[src/rtl/mdu_pkg.sv]
// Shared encodings and sizing for the HI/LO multiply/divide unit.
package mdu_pkg;
    localparam int MDU_ITER  = 32;
    localparam int MDU_CNT_W = $clog2(MDU_ITER);

    typedef enum logic [1:0] {
        MDU_MULT  = 2'b00,
        MDU_MULTU = 2'b01,
        MDU_DIV   = 2'b10,
        MDU_DIVU  = 2'b11
    } mdu_op_e;

    typedef enum logic [1:0] {
        IDLE   = 2'd0,
        CALC   = 2'd1,
        FINISH = 2'd2
    } mdu_state_e;
endpackage

[src/rtl/mdu_datapath.sv]
// Magnitude datapath: shift-add multiply / restoring divide over one 2*WIDTH accumulator.
// MDU_FAST_MULT_EN: multiplies load the full product directly at start.
module mdu_datapath
    import mdu_pkg::*;
#(
    parameter int WIDTH = 32
) (
    input  logic               clk,
    input  logic               reset,
    input  logic               load,
    input  logic               step,
    input  logic               is_div,
    input  logic [WIDTH-1:0]   a,
    input  logic [WIDTH-1:0]   b,
    output logic [2*WIDTH-1:0] acc
);
    logic [WIDTH-1:0] b_q;
    logic [WIDTH:0]   mul_sum;
    logic [WIDTH:0]   trial;
    logic [WIDTH+1:0] diff;

    // Multiply: multiplier sits in the low half and shifts out as the product shifts in.
    assign mul_sum = {1'b0, acc[2*WIDTH-1:WIDTH]} + (acc[0] ? {1'b0, b_q} : '0);
    // Divide: high half is the partial remainder, low half dividend bits turning into quotient.
    assign trial   = {acc[2*WIDTH-1:WIDTH], acc[WIDTH-1]};
    assign diff    = {1'b0, trial} - {2'b00, b_q};

    always_ff @(posedge clk) begin
        if (reset) begin
            acc <= '0;
            b_q <= '0;
        end else if (load) begin
            b_q <= b;
`ifdef MDU_FAST_MULT_EN
            if (!is_div) acc <= (2*WIDTH)'(a) * (2*WIDTH)'(b);
            else         acc <= {{WIDTH{1'b0}}, a};
`else
            acc <= {{WIDTH{1'b0}}, a};
`endif
        end else if (step) begin
            if (!is_div)
                acc <= {mul_sum, acc[WIDTH-1:1]};
            else if (!diff[WIDTH+1])
                acc <= {diff[WIDTH-1:0], acc[WIDTH-2:0], 1'b1};
            else
                acc <= {trial[WIDTH-1:0], acc[WIDTH-2:0], 1'b0};
        end
    end
endmodule

[src/rtl/mult_div_unit.sv]
// HI/LO multiply/divide unit: control FSM, sign fix-up and architectural HI/LO.
// MDU_FAST_MULT_EN: MULT/MULTU skip the iterative CALC phase.
module mult_div_unit
    import mdu_pkg::*;
#(
    parameter int WIDTH = 32
) (
    input  logic             clk,
    input  logic             reset,
    input  logic             start,
    input  logic [1:0]       op,
    input  logic [WIDTH-1:0] rs_data,
    input  logic [WIDTH-1:0] rt_data,
    input  logic             hi_we,
    input  logic             lo_we,
    input  logic [WIDTH-1:0] wdata,
    output logic             busy,
    output logic             done,
    output logic [WIDTH-1:0] hi,
    output logic [WIDTH-1:0] lo
);
    mdu_state_e           state;
    logic [MDU_CNT_W-1:0] cnt;
    logic                 div_q, neg_q, neg_r, dz_q;

    logic                 signed_op, op_div, rs_neg, rt_neg, load, dp_div;
    logic [WIDTH-1:0]     rs_mag, rt_mag, quo, rem;
    logic [2*WIDTH-1:0]   acc;

    assign signed_op = (op == MDU_MULT) || (op == MDU_DIV);
    assign op_div    = (op == MDU_DIV)  || (op == MDU_DIVU);
    assign rs_neg    = signed_op & rs_data[WIDTH-1];
    assign rt_neg    = signed_op & rt_data[WIDTH-1];
    assign rs_mag    = rs_neg ? -rs_data : rs_data;
    assign rt_mag    = rt_neg ? -rt_data : rt_data;
    assign load      = (state == IDLE) && start;
    assign dp_div    = (state == IDLE) ? op_div : div_q;
    assign quo       = acc[WIDTH-1:0];
    assign rem       = acc[2*WIDTH-1:WIDTH];

    mdu_datapath #(.WIDTH(WIDTH)) u_dp (
        .clk    (clk),
        .reset  (reset),
        .load   (load),
        .step   (state == CALC),
        .is_div (dp_div),
        .a      (rs_mag),
        .b      (rt_mag),
        .acc    (acc)
    );

    always_ff @(posedge clk) begin
        if (reset) begin
            state <= IDLE;
            cnt   <= '0;
            busy  <= 1'b0;
            done  <= 1'b0;
            hi    <= '0;
            lo    <= '0;
            div_q <= 1'b0;
            neg_q <= 1'b0;
            neg_r <= 1'b0;
            dz_q  <= 1'b0;
        end else begin
            done <= 1'b0;
            case (state)
                IDLE: begin
                    if (hi_we) hi <= wdata;
                    if (lo_we) lo <= wdata;
                    if (start) begin
                        div_q <= op_div;
                        neg_q <= rs_neg ^ rt_neg;
                        neg_r <= rs_neg;
                        dz_q  <= (rt_data == '0);
                        cnt   <= '0;
                        busy  <= 1'b1;
`ifdef MDU_FAST_MULT_EN
                        state <= op_div ? CALC : FINISH;
`else
                        state <= CALC;
`endif
                    end
                end
                CALC: begin
                    if (cnt == MDU_CNT_W'(MDU_ITER - 1)) state <= FINISH;
                    else                                 cnt   <= cnt + 1'b1;
                end
                FINISH: begin
                    state <= IDLE;
                    busy  <= 1'b0;
                    done  <= 1'b1;
                    // Divide-by-zero remainder already equals the signed dividend after fix-up.
                    if (div_q) begin
                        lo <= dz_q ? '1 : (neg_q ? -quo : quo);
                        hi <= neg_r ? -rem : rem;
                    end else begin
                        {hi, lo} <= neg_q ? -acc : acc;
                    end
                end
                default: state <= IDLE;
            endcase
        end
    end
endmodule

[config.mk]
export PLATFORM = ihp-sg13g2
export DESIGN_NAME = mult_div_unit
export DESIGN_NICKNAME = d
export VERILOG_FILES = /design/src/rtl/mdu_pkg.sv /design/src/rtl/mdu_datapath.sv /design/src/rtl/mult_div_unit.sv
export SDC_FILE = /design/constraint.sdc
export NUM_CORES = 1
export LEC_CHECK = 0
export ABC_AREA = 1
export BUFFER_PORTS_ARGS = -buffer_cell sg13g2_buf_2
export CELL_PAD_IN_SITES_DETAIL_PLACEMENT = 1
export CELL_PAD_IN_SITES_GLOBAL_PLACEMENT = 1
export CORE_ASPECT_RATIO = 0.9
export CORE_UTILIZATION = 31
export CTS_CLUSTER_SIZE = 6
export DETAILED_ROUTE_END_ITERATION = 10
export PLACE_DENSITY = 0.67
export SETUP_SLACK_MARGIN = 0.15
export SLEW_MARGIN = 20
export SYNTH_ARGS = -nofsm -noshare
export SYNTH_HDL_FRONTEND = slang
export SYNTH_SLANG_ARGS = --single-unit
[constraint.sdc]
create_clock -name clk -period 5.6 [get_ports clk]
set_clock_uncertainty 0.15 [all_clocks]
set_input_delay 1.12 -clock clk [delete_from_list [all_inputs] [get_ports clk]]
set_output_delay 1.12 -clock clk [all_outputs]
set_load 0.005 [all_outputs]
[ihp-sg13g2_excerpts/config.mk]
# Some lines of ihp-sg13g2/config.mk
# The design's config.mk overrides what is set with ?=.
export DONT_USE_CELLS += \
sg13g2_lgcp_1 \
sg13g2_sighold \
sg13g2_slgcp_1 \
sg13g2_dfrbp_2
export MIN_ROUTING_LAYER    ?= Metal2
export MAX_ROUTING_LAYER    ?= Metal5
[ihp-sg13g2_excerpts/tech.lef]
# Some lines of ihp-sg13g2/lef/sg13g2_tech.lef
LAYER Metal1
  TYPE ROUTING ;
  DIRECTION HORIZONTAL ;
  PITCH 0.42 ;
  WIDTH 0.16 ;
END Metal1
LAYER Metal2
  TYPE ROUTING ;
  DIRECTION VERTICAL ;
  PITCH 0.48 ;
  WIDTH 0.20 ;
END Metal2
LAYER Metal3
  TYPE ROUTING ;
  DIRECTION HORIZONTAL ;
  PITCH 0.42 ;
  WIDTH 0.20 ;
END Metal3
LAYER Metal4
  TYPE ROUTING ;
  DIRECTION VERTICAL ;
  PITCH 0.48 ;
  WIDTH 0.20 ;
END Metal4
LAYER Metal5
  TYPE ROUTING ;
  DIRECTION HORIZONTAL ;
  PITCH 0.42 ;
  WIDTH 0.20 ;
END Metal5
# Some lines of ihp-sg13g2/lef/sg13g2_stdcell.lef
SITE CoreSite
  CLASS CORE ;
  SIZE 0.48 BY 3.78 ;
END CoreSite
[ihp-sg13g2_excerpts/setRC.tcl]
# Some lines of ihp-sg13g2/setRC.tcl
# Resistance in kohm and capacitance in pF, per um of wire. Final timing uses extracted values instead.
set_layer_rc -layer Metal2 -resistance 2.53519E-03 -capacitance 1.69121E-04
set_layer_rc -layer Metal3 -resistance 1.54329E-03 -capacitance 1.82832E-04
set_layer_rc -layer Metal4 -resistance 6.31424E-04 -capacitance 1.66454E-04
set_layer_rc -layer Metal5 -resistance 6.84051E-04 -capacitance 8.57431E-05
set_wire_rc -signal -resistance 2.07259E-03 -capacitance 1.73072E-04
set_wire_rc -clock -resistance 2.48603E-03 -capacitance 1.44812E-04
[ihp-sg13g2_excerpts/cells.lib]
/* Parts of the Liberty data used for synthesis and timing (excerpt, values as in the source). It
   holds, for a selection of cell families, the type with the most total area after synthesis of the
   first run. It also covers part of the worst setup path after layout of the first run. Some of
   that path's arcs have their delay table, in full. The other tables are samples, cut to their
   first index points. Everything else is left out. */
/* ihp-sg13g2/lib/sg13g2_stdcell_typ_1p20V_25C.lib */
library (sg13g2_stdcell_typ_1p20V_25C) {
  delay_model : table_lookup;
  capacitive_load_unit (1,pf);
  leakage_power_unit : "1pW";
  time_unit : "1ns";
  voltage_unit : "1V";
  nom_temperature : 25;
  nom_voltage : 1.2;
  operating_conditions (sg13g2_stdcell_typ_1p20V_25C) {
    process : 1;
    temperature : 25;
    voltage : 1.2;
  }
  lu_table_template (TIMING_DELAY_7x7ds1) {
    variable_1 : input_net_transition;
    variable_2 : total_output_net_capacitance;
  }
  power_lut_template (passive_POWER_7x1ds1) {
    variable_1 : input_transition_time;
  }
  cell (sg13g2_a21oi_1) {
    area : 9.072;
    cell_leakage_power : 114.477;
    pin (Y) {
      direction : "output";
      function : "!((A1*A2)+B1)";
    }
    pin (A1) {
      direction : "input";
      capacitance : 0.00301392;
    }
    pin (A2) {
      direction : "input";
      capacitance : 0.00304949;
    }
    pin (B1) {
      direction : "input";
      capacitance : 0.00287829;
    }
  }
  cell (sg13g2_dfrbpq_1) {
    area : 48.9888;
    cell_leakage_power : 510.516;
    pin (Q) {
      direction : "output";
      function : "IQ";
    }
    pin (CLK) {
      direction : "input";
      capacitance : 0.00276968;
      internal_power () {
        rise_power (passive_POWER_7x1ds1) {
          index_1 ("0.0186, 0.0966, 0.174");
          values ( \
            "0.0110468, 0.0106605, 0.0106869" \
          );
        }
      }
    }
    pin (D) {
      direction : "input";
      capacitance : 0.00141962;
    }
    pin (RESET_B) {
      direction : "input";
      capacitance : 0.00508666;
    }
    ff (IQ,IQN) {
      clear : "RESET_B'";
      clocked_on : "CLK";
      next_state : "D";
    }
  }
  cell (sg13g2_nand2_1) {
    area : 7.2576;
    cell_leakage_power : 81.2456;
    pin (Y) {
      direction : "output";
      function : "!(A*B)";
    }
    pin (A) {
      direction : "input";
      capacitance : 0.00288593;
    }
    pin (B) {
      direction : "input";
      capacitance : 0.00297812;
    }
  }
  cell (sg13g2_nand3_1) {
    area : 9.072;
    pin (Y) {
      direction : "output";
      function : "!(A*B*C)";
      timing () {
        related_pin : "A";
        timing_sense : negative_unate;
        timing_type : combinational;
        cell_rise (TIMING_DELAY_7x7ds1) {
          index_1 ("0.0186, 0.0966, 0.174, 0.3294, 0.6408, 1.263, 2.5074");
          index_2 ("0.001, 0.0234, 0.039, 0.0648, 0.108, 0.18, 0.3");
          values ( \
            "0.0256186, 0.0893872, 0.132626, 0.204086, 0.323584, 0.523091, 0.854981", \
            "0.0492942, 0.132368, 0.176997, 0.248766, 0.368561, 0.568178, 0.900278", \
            "0.0610425, 0.166523, 0.216295, 0.290763, 0.410918, 0.610094, 0.942383", \
            "0.0764684, 0.219743, 0.282208, 0.3685, 0.496372, 0.6983, 1.03041", \
            "0.093772, 0.296743, 0.380926, 0.493789, 0.64748, 0.868578, 1.20932", \
            "0.109851, 0.394886, 0.516224, 0.669968, 0.874703, 1.14801, 1.53438", \
            "0.116703, 0.512206, 0.685813, 0.909425, 1.19502, 1.56868, 2.06045" \
          );
        }
      }
    }
    pin (A) {
      direction : "input";
      capacitance : 0.00287977;
    }
    pin (B) {
      direction : "input";
      capacitance : 0.00300949;
    }
    pin (C) {
      direction : "input";
      capacitance : 0.00297917;
    }
  }
  cell (sg13g2_nor2b_1) {
    area : 9.072;
    pin (Y) {
      direction : "output";
      function : "!(A+!B_N)";
      timing () {
        related_pin : "A";
        timing_sense : negative_unate;
        timing_type : combinational;
        cell_rise (TIMING_DELAY_7x7ds1) {
          index_1 ("0.0186, 0.0966, 0.174, 0.3294, 0.6408, 1.263, 2.5074");
          index_2 ("0.001, 0.0234, 0.039, 0.0648, 0.108, 0.18, 0.3");
          values ( \
            "0.035322, 0.168088, 0.258256, 0.406608, 0.655046, 1.06863, 1.75833", \
            "0.0582541, 0.20336, 0.293643, 0.442558, 0.691437, 1.1055, 1.79641", \
            "0.0706163, 0.236802, 0.328509, 0.477004, 0.725775, 1.13966, 1.83025", \
            "0.0874777, 0.29499, 0.396034, 0.549591, 0.798989, 1.21307, 1.90281", \
            "0.110197, 0.382883, 0.507566, 0.682776, 0.945476, 1.363, 2.05223", \
            "0.139934, 0.503086, 0.664438, 0.88547, 1.19399, 1.64713, 2.34657", \
            "0.178388, 0.659803, 0.878622, 1.17002, 1.56731, 2.11396, 2.89765" \
          );
        }
      }
    }
    pin (A) {
      direction : "input";
      capacitance : 0.00292348;
    }
    pin (B_N) {
      direction : "input";
      capacitance : 0.00226593;
    }
  }
  cell (sg13g2_o21ai_1) {
    area : 9.072;
    cell_leakage_power : 126.64;
    pin (Y) {
      direction : "output";
      function : "!((A1+A2)*B1)";
    }
    pin (A1) {
      direction : "input";
      capacitance : 0.00337155;
    }
    pin (A2) {
      direction : "input";
      capacitance : 0.0033406;
    }
    pin (B1) {
      direction : "input";
      capacitance : 0.00320963;
    }
  }
  cell (sg13g2_xnor2_1) {
    area : 14.5152;
    cell_leakage_power : 194.767;
    pin (Y) {
      direction : "output";
      function : "!(A^B)";
    }
    pin (A) {
      direction : "input";
      capacitance : 0.00562179;
    }
    pin (B) {
      direction : "input";
      capacitance : 0.00508831;
    }
  }
}
### Cells and area after synthesis of the first run, for the excerpt's cell types

Cells by type:

| cell | count | total area (um2) |
|---|---|---|
| dfrbpq_1 | 173 | 8475.1 |
| a21oi_1 | 275 | 2494.8 |
| o21ai_1 | 267 | 2422.2 |
| nand2_1 | 321 | 2329.7 |
| xnor2_1 | 105 | 1524.1 |
| nand3_1 | 88 | 798.3 |
| nor2b_1 | 42 | 381.0 |
| types not in the excerpt (32) | 892 | 8463.0 |
| total | 2163 | 26888.2 |

### Cell delays on the worst setup path of the routed design of the first run

Loads are pin plus wire capacitance. Wire resistance can move a delay away from a plain table lookup.

| start of the path | value |
|---|---|
| path type | reg2reg |
| launch clock arrival | 0.2939 ns |

Arcs:

| cell | timing arc | transitions | wire delay to the input (ns) | slew at the input (ns) | fanout | output load (pF) | cell delay (ns) |
|---|---|---|---|---|---|---|---|
| dfrbpq_1 | CLK to Q | rise to rise | 0.0000 | 0.0221 | 6 | 0.0429 | 0.2773 |
| inv_2 | A to Y | rise to fall | 0.0002 | 0.1788 | 4 | 0.0192 | 0.0868 |
| nor2_1 | B to Y | fall to rise | 0.0001 | 0.0632 | 2 | 0.0126 | 0.1205 |
| a21oi_2 | B1 to Y | rise to fall | 0.0002 | 0.1243 | 2 | 0.0122 | 0.0648 |
| nor2b_1 | A to Y | fall to rise | 0.0002 | 0.0614 | 1 | 0.0084 | 0.0941 |
| nor2b_2 | A to Y | rise to fall | 0.0001 | 0.0908 | 2 | 0.0142 | 0.0611 |
| nand2_1 | A to Y | fall to rise | 0.0002 | 0.0416 | 2 | 0.0102 | 0.0580 |
| nand3_1 | A to Y | rise to fall | 0.0002 | 0.0608 | 1 | 0.0047 | 0.0810 |
| nand2_1 | A to Y | fall to rise | 0.0000 | 0.0676 | 1 | 0.0069 | 0.0562 |
| nand2_2 | A to Y | rise to fall | 0.0001 | 0.0454 | 3 | 0.0225 | 0.0853 |
| nand2_1 | A to Y | fall to rise | 0.0006 | 0.0798 | 2 | 0.0106 | 0.0738 |
| nand3_1 | A to Y | rise to fall | 0.0001 | 0.0614 | 2 | 0.0143 | 0.1423 |
| [... 17 more ...] | -- | -- | -- | -- | -- | -- | -- |
| nand2_1 | A to Y | rise to fall | 0.0004 | 0.0971 | 1 | 0.0055 | 0.0757 |
| nand2_1 | A to Y | fall to rise | 0.0001 | 0.0550 | 2 | 0.0128 | 0.0716 |
| nand2_1 | A to Y | rise to fall | 0.0002 | 0.0676 | 1 | 0.0038 | 0.0575 |
| nand2_1 | A to Y | fall to rise | 0.0000 | 0.0417 | 2 | 0.0194 | 0.0865 |
| nand2_2 | A to Y | rise to fall | 0.0004 | 0.0957 | 5 | 0.0248 | 0.1110 |
| nand3_1 | A to Y | fall to rise | 0.0006 | 0.0937 | 8 | 0.0418 | 0.1827 |
| buf_1 | A to X | rise to rise | 0.0011 | 0.1865 | 7 | 0.0319 | 0.1969 |
| buf_1 | A to X | rise to rise | 0.0002 | 0.1364 | 4 | 0.0185 | 0.1455 |
| buf_1 | A to X | rise to rise | 0.0002 | 0.0842 | 6 | 0.0257 | 0.1500 |
| a21oi_1 | A1 to Y | rise to fall | 0.0004 | 0.1109 | 1 | 0.0065 | 0.0994 |
| o21ai_1 | B1 to Y | fall to rise | 0.0001 | 0.0699 | 1 | 0.0056 | 0.0602 |
| a21oi_1 | A1 to Y | rise to fall | 0.0000 | 0.1023 | 1 | 0.0041 | 0.0852 |

| at the end point | value |
|---|---|
| data arrival time | 4.1670 ns |
| data required time | 5.6212 ns |
| setup slack | 1.4542 ns |

==> PnR_summary.wiki, run 1 <==
{| class="wikitable"
! Metric !! Value
|-
| Result of the run || complete, but fails checks
|-
| Failing checks || fanout limit
|-
| Worst setup EP type || register
|-
| Mapped Area || roughly 0.027 mm²
|-
| Worst rel slew slack || about four fifths
|-
| Pin count of the biggest net entering global routing || 17
|-
| Post-synthesis cell type count || 39
|-
| Routed via count || ~15k
|-
| Reg2Reg Setup Slack || about 1.5 ns
|-
| Final max-slew violation count || 0
|-
| Post-cts hold buffer count || 0
|-
| Max-fanout violation count || 1
|-
| Metal2 layer wirelength in the final routing || roughly 40000 µm
|-
| # DRC || 0
|-
| Post-layout net count || 2639
|-
| Biggest cell delay along the critical path || 0.28 ns
|-
| Uppermost metal layer occupied by signal nets || Metal5
|-
| Cells after synthesis || 2163
|-
| Setup Total Neg Slack || 0 ns
|-
| DP Wirelength || around 64000 µm
|-
| Die Span X || ~350 µm
|-
| Source-to-sink clock delay at the later pin of the worst-skew pair || ~0.30 ns
|-
| Antenna Nets Post-Route || 0
|-
| Leakage power || 3310 nW
|-
| Well-Tap Cells || 0
|-
| Leading cell types by total area after synthesis || sg13g2_dfrbpq_1 (32%), sg13g2_a21oi_1 (9.3%), sg13g2_o21ai_1 (9.0%)
|-
| Post-synthesis simple-gate area fraction || 25.4%
|-
| Cell with the biggest individual delay on the critical path || sg13g2_dfrbpq_1
|-
| Floorplan die area || approximately 0.11 mm²
|-
| Main combinational cell family by area after synthesis || simple AND/OR/NAND/NOR gates
|-
| Data arrival time of the critical path || roughly 4.2 ns
|-
| Average wire per cell in the routed design || roughly 30 µm
|-
| Critical setup path kind || reg -> reg
|-
| Vias in the first global route || about 16k
|-
| Post-Syn Area per Cell || around 12 µm²
|-
| Critical path startpoint category || register
|-
| Ratio of cells with drive above 1 in the final layout || 13.3%
|-
| Clock Sink Count || 173
|-
| Level count of the clock H-tree || 5
|-
| Total routing resource utilization after global routing || 9.11%
|-
| Wire length of the first global-routing pass || 116000 µm
|-
| Count of port buffers added during placement || around 170
|-
| Max Fclk || between 200 and 250 MHz
|-
| Unrepaired setup endpoints after global routing || false
|-
| Portion of the post-synthesis area used by sequential elements || a little under a third
|-
| Ant. Diodes || 0
|-
| Final worst path period share || about three quarters
|-
| Synth Register Bits || approximately 170
|-
| Hold-critical path endpoint || neg_r
|-
| Post-synthesis mux area share || 0%
|-
| Metal3 Wirelength || between 30000 and 40000 µm
|-
| Reg2reg start || u_dp.acc[32]
|-
| Peak supply drop || 0.00505 V
|-
| Time the final worst path needs with I/O delays and setup || slightly above 4 ns
|-
| Placed Instances || 2485
|-
| Initial DRC count || around 670
|-
| Most instantiated flip-flop cell in the synthesis netlist || sg13g2_dfrbpq_1
|-
| Resized cells post-CTS || 0
|-
| Data required, critical path || roughly 5.6 ns
|-
| Initial cell density of the core || around a third
|-
| Yosys warning count || 1
|-
| Cell Count, Final, Fillers Out || about 2.5k
|-
| Buffer cell driving the clock tree root || sg13g2_buf_16
|-
| Cell repeated most along the worst path || sg13g2_nand2_1
|-
| Number of setup buffers added after CTS || 0
|-
| Antenna violations before repair || 0
|-
| Max cap viols || 0
|-
| Worst-path clk slew || approximately 0.02 ns
|-
| Metal4 Routed Length || ~1500 µm
|-
| Reg-to-reg critical path endpoint || u_dp.acc[46]
|-
| Chip height || between 300 and 400 µm
|-
| Worst hold stages || 2
|-
| Transition time at the pin with the least slew margin || 0.515 ns
|-
| Final count of hold timing violations || 0
|-
| DRT Pass-1 Iters || 4
|-
| Number of CTS-inserted buffers || between 40 and 50
|-
| Area added between synthesis and finish || 14.4%
|-
| Global placer's final weighted congestion || between 0.4 and 0.5
|-
| Total setup violations reported at the end of the flow || 0
|-
| Worst Hold Class || reg -> reg
|-
| Worst min-delay path startpoint || neg_r
|-
| Row Count || 73
|-
| Average vias per placed instance || between 5 and 6
|-
| Share of Yosys cell area claimed by the top area cell type || roughly a third
|-
| Total global routing overflow || 0
|-
| R2r worst-path depth || 40
|-
| Biggest area consumer among synthesized cells || sg13g2_dfrbpq_1
|-
| Area fraction in compound gates after synthesis || a little under a quarter
|-
| Area share of xor/xnor cells in the synthesized design || under 10%
|-
| Maximum fanout encountered on the critical timing path || 8
|-
| Core area || approximately 0.086 mm²
|-
| Routed wire length || about 76000 µm
|-
| TritonCTS clock tree || done
|-
| Core occupancy in the finished layout || between 30 and 40%
|-
| I/O Pins || approximately 170
|-
| P per Cell Area || 151 mW/mm²
|-
| Bufs on Longest Clock Path || 3
|}
[cell usage after synthesis, types with 4 or more instances]
master	instances
sg13g2_nand2b_1	29
sg13g2_dfrbpq_1	173
sg13g2_a21oi_2	6
sg13g2_nand3_1	88
sg13g2_buf_4	11
sg13g2_o21ai_1	267
sg13g2_a22oi_1	80
sg13g2_and2_1	4
sg13g2_inv_4	6
sg13g2_inv_1	171
sg13g2_nor2_2	27
sg13g2_buf_8	50
sg13g2_and3_1	5
sg13g2_nor2_1	200
sg13g2_xnor2_1	105
sg13g2_a221oi_1	13
sg13g2_nand2_1	321
sg13g2_nor2b_1	42
sg13g2_xor2_1	24
sg13g2_nand2_2	31
sg13g2_nand3b_1	11
sg13g2_a21oi_1	275
sg13g2_nor3_1	38
sg13g2_buf_16	4
sg13g2_nor3_2	8
sg13g2_inv_2	37
sg13g2_nand4_1	7
sg13g2_buf_1	110
[stage by stage]
step	hold slack [ns]	area (µm²)	total power [mW]	worst slack, ns
floorplan	0.117	28100	2.61	1.63
global placement	0.141	28500	2.81	1.17
detailed placement	0.144	28500	2.84	1.15
CTS	0.152	30800	4.65	1.48
global route	0.166	30800	4.83	1.05
finish	0.152	30800	4.64	1.45
[how the worst max path moves through the flow]
stage                       startpoint           end  slack, ns  depth (start not counted)
after CTS                   rt_data[1]  u_dp.b_q[31]       1.48                         31
final                     u_dp.acc[32]  u_dp.acc[46]       1.45                         40
after detailed placement    rt_data[1]  u_dp.b_q[31]       1.15                         31
after global routing      u_dp.acc[32]  u_dp.acc[46]       1.05                         40
after global placement      rt_data[1]  u_dp.b_q[31]       1.17                         31
after floorplan             rs_data[2]  u_dp.acc[31]       1.63                         41
[cell usage in the layout, fill, tap and decap left out, drive strengths merged, types with 5 or more instances in the layout]
master  instances
a21oi         281
a221oi         13
a22oi          80
and3            6
buf           378
dfrbpq        173
inv           227
nand2         352
nand2b         30
nand3          88
nand3b         11
nand4           7
nor2          227
nor2b          45
nor3           46
nor4            5
o21ai         267
tiehi         173
xnor2         105
xor2           24
[per-layer routing]
metal	global-route usage (%)	vias to the layer above
Metal5	0.0889	-
Metal4	0.132	6
Metal3	15.4	204
Metal2	21.3	7049
Metal1	-	7850
[cell families after synthesis]
group | count (synthesis)
compound gates | 643
other cells | 1
simple gates | 824
flops | 173
buf+inv | 393
xor+xnor | 129
[area by class of cell]
cell class | count | area (µm²)
multi-input combinational | 1596 | 14800
sequential | 173 | 8480
tie | 173 | 1260
clock buffer | 49 | 2220
fill | 6523 | 54800
inverter | 214 | 1260
timing repair buffer | 329 | 2690
clock inverter | 13 | 70.8
[worst max-delay path, delay by kind of cell (launching register included)]
kind	cells	cell delay, ns
AO/OA/AOI/OAI	4	0.31
buffers and inverters	4	0.59
flip-flops	1	0.28
AND/OR/NAND/NOR	32	2.71
[registers in the layout, indices dropped and copies added (netlist names)]
signal / count
u_dp.acc: 64
u_dp.b_q: 32
busy: 1
dz_q: 1
neg_r: 1
div_q: 1
hi: 32
lo: 32
cnt: 5
state: 2
neg_q: 1
done: 1
[where the power goes]
part           internal (mW)  switching [mW]  total [mW]
Combinational          0.315           0.611       0.926
Sequential              1.83          0.0856        1.91
Clock                   1.27           0.523        1.80
(Power assumes the default switching activity.)
==> run 2, diff against run 1 <==
==> constraint.sdc (replaced) <==
create_clock -name clk -period 4.1 [get_ports clk]
set_clock_uncertainty 0.15 [all_clocks]
set_input_delay 0.82 -clock clk [delete_from_list [all_inputs] [get_ports clk]]
set_output_delay 0.82 -clock clk [all_outputs]
set_load 0.005 [all_outputs]
==> PnR_summary.wiki, run 2 (same netlist as run 1, synthesis figures left out) <==
{| class="wikitable"
! Metric !! Value
|-
| Routed via count || 15.6k (was 15.1k)
|-
| Total setup violations reported at the end of the flow || 0 (unchanged)
|-
| Initial DRC count || 743 (was 674)
|-
| Time the final worst path needs with I/O delays and setup || 4.01 ns (was 4.15 ns)
|-
| TritonCTS clock tree || done (unchanged)
|-
| Worst Hold Class || reg -> reg (unchanged)
|-
| Leakage power || 3250 nW (was 3310 nW)
|-
| Setup Total Neg Slack || 0 ns (unchanged)
|-
| Data required, critical path || 4.13 ns (was 5.62 ns)
|-
| Commonest non-fill, non-tap cell in the layout || sg13g2_nand2_1 (unchanged)
|-
| Core occupancy in the finished layout || 37.1% (was 35.9%)
|-
| Floorplan die area || 0.109 mm² (unchanged)
|-
| Worst min-delay path startpoint || neg_r (unchanged)
|-
| Max cap viols || 0 (unchanged)
|-
| Final WS setup || 0.0869 ns (was 1.45 ns)
|-
| Bufs on Longest Clock Path || 3 (unchanged)
|-
| Antenna violations before repair || 0 (unchanged)
|-
| Ant. Diodes || 0 (unchanged)
|-
| Commonest cells after routing, fill and taps aside || sg13g2_nand2_1 (319), sg13g2_a21oi_1 (274), sg13g2_o21ai_1 (267), sg13g2_buf_1 (257), sg13g2_nor2_1 (194) (was sg13g2_nand2_1 (321), sg13g2_a21oi_1 (275), sg13g2_o21ai_1 (267), sg13g2_nor2_1 (200), sg13g2_inv_1 (184))
|-
| Routed wire length || 78200 µm (was 76400 µm)
|-
| Total routing resource utilization after global routing || 9.01% (was 9.11%)
|-
| Reg with most FFs || u_dp.acc (unchanged)
|-
| Wire length of the first global-routing pass || 114000 µm (was 116000 µm)
|-
| Core area || 0.0856 mm² (unchanged)
|-
| Critical path startpoint category || register (unchanged)
|-
| Cell with the biggest individual delay on the critical path || sg13g2_dfrbpq_2 (was sg13g2_dfrbpq_1)
|-
| P per Cell Area || 202 mW/mm² (was 151 mW/mm²)
|-
| Cell repeated most along the worst path || sg13g2_buf_1 (was sg13g2_nand2_1)
|-
| Number of CTS-inserted buffers || 49 (unchanged)
|-
| Worst rel slew slack || 86.0% (was 79.5%)
|-
| Data arrival time of the critical path || 4.04 ns (was 4.17 ns)
|-
| Transition time at the pin with the least slew margin || 0.352 ns (was 0.515 ns)
|-
| # DRC || 0 (unchanged)
|-
| Peak supply drop || 0.00570 V (was 0.00505 V)
|-
| Chip height || 314 µm (unchanged)
|-
| Post-route worst hold slack || 0.150 ns (was 0.152 ns)
|-
| Average vias per placed instance || 5.86 (was 5.93)
|-
| Worst setup EP type || register (unchanged)
|-
| Pin count of the biggest net entering global routing || 17 (unchanged)
|-
| Row Count || 73 (unchanged)
|-
| Level count of the clock H-tree || 5 (unchanged)
|-
| Worst-path clk slew || 0.02 ns (about the same)
|-
| Die Span X || 345 µm (unchanged)
|-
| DP Wirelength || 63500 µm (was 63900 µm)
|-
| Buffer cell driving the clock tree root || sg13g2_buf_16 (unchanged)
|-
| Reg2Reg Setup Slack || 0.09 ns (was 1.45 ns)
|-
| Antenna Nets Post-Route || 0 (unchanged)
|-
| Final worst path period share || 97.9% (was 74.0%)
|-
| Critical setup path kind || reg -> reg (unchanged)
|-
| I/O Pins || 169 (unchanged)
|-
| Fill cell instance count of the final layout || 6501 (was 6523)
|-
| Final count of hold timing violations || 0 (unchanged)
|-
| Failing checks || fanout limit (unchanged)
|-
| Well-Tap Cells || 0 (unchanged)
|-
| Area added between synthesis and finish || 18.2% (was 14.4%)
|-
| Total global routing overflow || 0 (unchanged)
|-
| Max Fclk || 249 MHz (was 241 MHz)
|-
| Biggest cell delay along the critical path || 0.21 ns (was 0.28 ns)
|-
| Final max-slew violation count || 0 (unchanged)
|-
| Maximum fanout encountered on the critical timing path || 5 (was 8)
|-
| Reg2reg start || u_dp.acc[0] (was u_dp.acc[32])
|-
| Vias in the first global route || 16.3k (about the same)
|-
| Max-fanout violation count || 1 (unchanged)
|-
| Source-to-sink clock delay at the later pin of the worst-skew pair || 0.30 ns (about the same)
|-
| Global placer's final weighted congestion || 0.494 (was 0.495)
|-
| Initial cell density of the core || 31.4% (unchanged)
|-
| Number of flip-flops in the largest register || 64 (unchanged)
|-
| Count of port buffers added during placement || 168 (unchanged)
|-
| Ratio of cells with drive above 1 in the final layout || 14.0% (was 13.3%)
|-
| Clock Sink Count || 173 (unchanged)
|-
| Setup slack after placement || -0.0511 ns (was 1.15 ns)
|-
| Worst setup path startpoint || u_dp.acc[0] (was u_dp.acc[32])
|-
| Post-layout net count || 2748 (was 2639)
|-
| Result of the run || complete, but fails checks (unchanged)
|-
| Average wire per cell in the routed design || 29.5 µm (was 30.0 µm)
|-
| DRT Pass-1 Iters || 5 (was 4)
|}
[run 2: changes by cell type in the layout (fill, tap and decap cells not counted), moves of 2 or more]
cell             change
sg13g2_buf_16        +2
sg13g2_nand2_2       +2
sg13g2_nand2_1       -2
sg13g2_buf_2         +5
sg13g2_inv_4         +2
sg13g2_dfrbpq_1      -9
sg13g2_nor2_2        +6
sg13g2_buf_1        +96
sg13g2_inv_2         -3
sg13g2_buf_4         +5
sg13g2_dfrbpq_2      +9
sg13g2_inv_8         +2
sg13g2_nor2_1        -6
[run 2: through the flow]
| step | area, µm² | total power, mW | cells |
|---|---|---|---|
| 6_report | 31800 | 6.41 | 2656 |
| 5_1_grt | 31800 | 6.68 | 2656 |
| 4_1_cts | 30800 | 6.35 | 2550 |
| 3_5_place_dp | 28500 | 3.87 | 2488 |
| 3_3_place_gp | 28500 | 3.84 | 2488 |
| 2_1_floorplan | 28100 | 3.57 | 2335 |
[run 2: layout make-up]
type	count	area [µm²]	area share [%]
tie	173	1260	3.95
clock inverter	13	70.8	0.223
multi-input combinational	1596	14800	46.6
timing repair buffer	438	3620	11.4
sequential	173	8490	26.7
clock buffer	49	2220	6.99
inverter	214	1300	4.08
[run 2: repair_timing]
| action | in CTS | in global routing |
|---|---|---|
| endpoints found under the setup margin | 0 | 49 |
| setup buffers | 0 | 106 |
| resized for setup | 0 | 42 |
| hold buffers | 0 | 0 |
[run 2: path summary, 6_finish.rpt]
path	end	cells after the start
worst max-delay path	lo[19]	42
worst min-delay path	neg_r	2
worst max register to register	lo[19]	42
worst min register to register	neg_r	2
[run 2: where the power goes]
| part | total [mW] | internal [mW] | switching (mW) |
|---|---|---|---|
| logic | 1.33 | 0.478 | 0.848 |
| clock network | 2.46 | 1.74 | 0.720 |
| registers | 2.62 | 2.50 | 0.118 |
| total | 6.41 | 4.72 | 1.69 |
[run 2: routing by layer]
layer | vias to the layer above | track usage [%] | wire length (µm)
Metal5 | - | 0 | 0
Metal4 | 0 | 0.143 | 1520
Metal3 | 206 | 15.3 | 35100
Metal2 | 7271 | 21.1 | 41600
Metal1 | 8078 | - | -
[run 2: worst max-delay path, delay by kind of cell, from the launching register on]
family          cells  cell delay (ns)
simple gates       15             1.42
buf+inv            24             1.82
xor+xnor            1             0.11
compound gates      2             0.18
flops               1             0.21
==> run 3, diff against run 2 <==
--- a/config.mk
+++ b/config.mk
@@ -9,11 +9,12 @@
 export BUFFER_PORTS_ARGS = -buffer_cell sg13g2_buf_2
 export CELL_PAD_IN_SITES_DETAIL_PLACEMENT = 1
 export CELL_PAD_IN_SITES_GLOBAL_PLACEMENT = 1
-export CORE_ASPECT_RATIO = 0.9
+export CORE_ASPECT_RATIO = 0.8
 export CORE_UTILIZATION = 31
 export CTS_CLUSTER_SIZE = 6
 export DETAILED_ROUTE_END_ITERATION = 10
 export PLACE_DENSITY = 0.67
+export REMOVE_ABC_BUFFERS = 1
 export SETUP_SLACK_MARGIN = 0.15
 export SLEW_MARGIN = 20
 export SYNTH_ARGS = -nofsm -noshare
==> PnR_summary.wiki, run 3 (same netlist as run 1, synthesis figures left out) <==
{| class="wikitable"
! Metric !! Value
|-
| Result of the run || complete, but fails checks (unchanged)
|-
| Failing checks || fanout limit (unchanged)
|-
| Unrepaired setup endpoints after global routing || true
|-
| Ant. Diodes || 0 (unchanged)
|-
| Core area || 0.0858 mm² (was 0.0856 mm²)
|-
| Commonest cells after routing, fill and taps aside || sg13g2_nand2_1 (298), sg13g2_a21oi_1 (271), sg13g2_o21ai_1 (267), sg13g2_buf_1 (235), sg13g2_nor2_1 (197) (was sg13g2_nand2_1 (319), sg13g2_a21oi_1 (274), sg13g2_o21ai_1 (267), sg13g2_buf_1 (257), sg13g2_nor2_1 (194))
|-
| Number of flip-flops in the largest register || 64 (unchanged)
|-
| Source-to-sink clock delay at the later pin of the worst-skew pair || 0.31 ns (was 0.30 ns)
|-
| Ratio of cells with drive above 1 in the final layout || 15.0% (was 14.0%)
|-
| Max cap viols || 0 (unchanged)
|-
| Post-layout net count || 2731 (was 2748)
|-
| Biggest cell delay along the critical path || 0.20 ns (was 0.21 ns)
|-
| Final count of hold timing violations || 0 (unchanged)
|-
| Total setup violations reported at the end of the flow || 0 (unchanged)
|-
| Worst setup endpoint || hi[28] (was lo[19])
|-
| Average wire per cell in the routed design || 29.7 µm (was 29.5 µm)
|-
| Bufs on Longest Clock Path || 3 (unchanged)
|-
| DRT Pass-1 Iters || 7 (was 5)
|-
| Row Count || 69 (was 73)
|-
| Well-Tap Cells || 0 (unchanged)
|-
| Global placer's final weighted congestion || 0.474 (was 0.494)
|-
| Reg-to-reg critical path endpoint || hi[28] (was lo[19])
|-
| DP Wirelength || 63400 µm (was 63500 µm)
|-
| Commonest non-fill, non-tap cell in the layout || sg13g2_nand2_1 (unchanged)
|-
| Final max-slew violation count || 0 (unchanged)
|-
| Metal2 layer wirelength in the final routing || 43200 µm (was 41600 µm)
|-
| Average vias per placed instance || 5.96 (was 5.86)
|-
| Wire length of the first global-routing pass || 116000 µm (was 114000 µm)
|-
| Vias in the first global route || 16.1k (was 16.3k)
|-
| Clock Sink Count || 173 (unchanged)
|-
| Critical setup path kind || reg -> reg (unchanged)
|-
| Max Fclk || 257 MHz (was 249 MHz)
|-
| Final worst path period share || 95.0% (was 97.9%)
|-
| Count of port buffers added during placement || 168 (unchanged)
|-
| Chip height || 298 µm (was 314 µm)
|-
| Buffer cell driving the clock tree root || sg13g2_buf_16 (unchanged)
|-
| Critical path startpoint category || register (unchanged)
|-
| Leakage power || 3270 nW (was 3250 nW)
|-
| Maximum fanout encountered on the critical timing path || 4 (was 5)
|-
| Level count of the clock H-tree || 5 (unchanged)
|-
| Metal4 Routed Length || 1880 µm (was 1520 µm)
|-
| Total global routing overflow || 0 (unchanged)
|-
| Routed wire length || 78400 µm (was 78200 µm)
|-
| Worst rel slew slack || 76.9% (was 86.0%)
|-
| Crit path buf inv count || 4 (was 24)
|-
| Fill cell instance count of the final layout || 6546 (was 6501)
|-
| Data arrival time of the critical path || 3.93 ns (was 4.04 ns)
|-
| Cell family with the largest share of critical-path delay || simple AND/OR/NAND/NOR gates (was buffers and inverters)
|-
| Time the final worst path needs with I/O delays and setup || 3.89 ns (was 4.01 ns)
|-
| Antenna Nets Post-Route || 0 (unchanged)
|-
| Worst setup EP type || register (unchanged)
|-
| Die Span X || 364 µm (was 345 µm)
|-
| Pin count of the biggest net entering global routing || 17 (unchanged)
|-
| Total routing resource utilization after global routing || 9.10% (was 9.01%)
|-
| Peak supply drop || 0.00471 V (was 0.00570 V)
|-
| Number of cells on the critical path || 34 (was 42)
|-
| Worst setup path startpoint || u_dp.acc[3] (was u_dp.acc[0])
|-
| Worst-path clk slew || 0.02 ns (about the same)
|-
| Number of CTS-inserted buffers || 49 (unchanged)
|-
| Reg with most FFs || u_dp.acc (unchanged)
|-
| Overall power consumption || 6.44 mW (was 6.41 mW)
|-
| Routed via count || 15.7k (was 15.6k)
|-
| Metal3 Wirelength || 33200 µm (was 35100 µm)
|-
| # DRC || 0 (unchanged)
|-
| Post-route worst hold slack || 0.147 ns (was 0.150 ns)
|-
| Reg2reg start || u_dp.acc[3] (was u_dp.acc[0])
|-
| Setup slack after placement || 0.00917 ns (was -0.0511 ns)
|-
| P per Cell Area || 203 mW/mm² (was 202 mW/mm²)
|-
| Transition time at the pin with the least slew margin || 0.579 ns (was 0.352 ns)
|-
| I/O Pins || 169 (unchanged)
|-
| Area added between synthesis and finish || 17.8% (was 18.2%)
|-
| Initial DRC count || 870 (was 743)
|-
| Cell with the biggest individual delay on the critical path || sg13g2_dfrbpq_2 (unchanged)
|-
| Setup Total Neg Slack || 0 ns (unchanged)
|-
| TritonCTS clock tree || done (unchanged)
|-
| Reg2Reg Setup Slack || 0.21 ns (was 0.09 ns)
|-
| Cell repeated most along the worst path || sg13g2_nor2_2 (was sg13g2_buf_1)
|-
| Worst Hold Class || reg -> reg (unchanged)
|-
| Final WS setup || 0.207 ns (was 0.0869 ns)
|-
| R2r worst-path depth || 34 (was 42)
|-
| Antenna violations before repair || 0 (unchanged)
|-
| Max-fanout violation count || 1 (unchanged)
|-
| Floorplan die area || 0.109 mm² (about the same)
|-
| Initial cell density of the core || 31.4% (about the same)
|-
| Data required, critical path || 4.13 ns (about the same)
|}
[run 3: worst min path at each step]
stage / cells past startpoint / slack (ns) / end / start
4_1_cts: 2 / 0.14 / neg_r / neg_r
3_3_place_gp: 2 / 0.14 / busy / busy
5_1_grt: 2 / 0.16 / neg_r / neg_r
3_5_place_dp: 2 / 0.14 / neg_r / neg_r
6_report: 2 / 0.15 / neg_r / neg_r
2_1_floorplan: 2 / 0.12 / dz_q / dz_q
[run 3: metrics by stage]
step | util, % | cells | area (µm²)
floorplan | - | 2156 | 25800
global placement | 33.3 | 2495 | 28600
detailed placement | 33.3 | 2495 | 28600
CTS | 36.0 | 2557 | 30900
global route | 36.9 | 2639 | 31700
finish | 36.9 | 2639 | 31700
[run 3: cell type report]
| class | count | area [µm²] | area share, % |
|---|---|---|---|
| Inverter | 214 | 1280 | 4.03 |
| Sequential cell | 173 | 8490 | 26.8 |
| Clock inverter | 13 | 70.8 | 0.223 |
| Clock buffer | 49 | 2220 | 7.02 |
| Timing Repair Buffer | 421 | 3470 | 10.9 |
| Multi-Input combinational cell | 1596 | 14900 | 47.0 |
| Tie cell | 173 | 1260 | 3.96 |
[run 3: timing repair]
action                     CTS  global route
gates resized for setup      1            53
setup endpoints to repair    3            65
setup buffers                0            82
hold buffers                 0             0
pin swaps                    0            40
[run 3: worst reg2reg max path, delay by kind of cell (launching register included)]
| kind | cells | stage delay (ns) |
|---|---|---|
| AND/OR/NAND/NOR | 26 | 2.54 |
| AO/OA/AOI/OAI | 3 | 0.39 |
| buffers and inverters | 4 | 0.34 |
| flip-flops | 1 | 0.20 |
| XOR/XNOR | 1 | 0.18 |
[run 3: metal layers]
metal / vias to the layer above / GRT usage (%) / part of all wire [%]
Metal1: 8023 / - / -
Metal2: 7388 / 22.8 / 55
Metal3: 305 / 14.4 / 42
Metal4: 7 / 0.0582 / 2.4
Metal5: - / 0 / 0.070
[run 3: report_power, final]
| group | switching (mW) | internal (mW) |
|---|---|---|
| Sequential | 0.110 | 2.50 |
| Clock | 0.741 | 1.74 |
| Combinational | 0.866 | 0.483 |
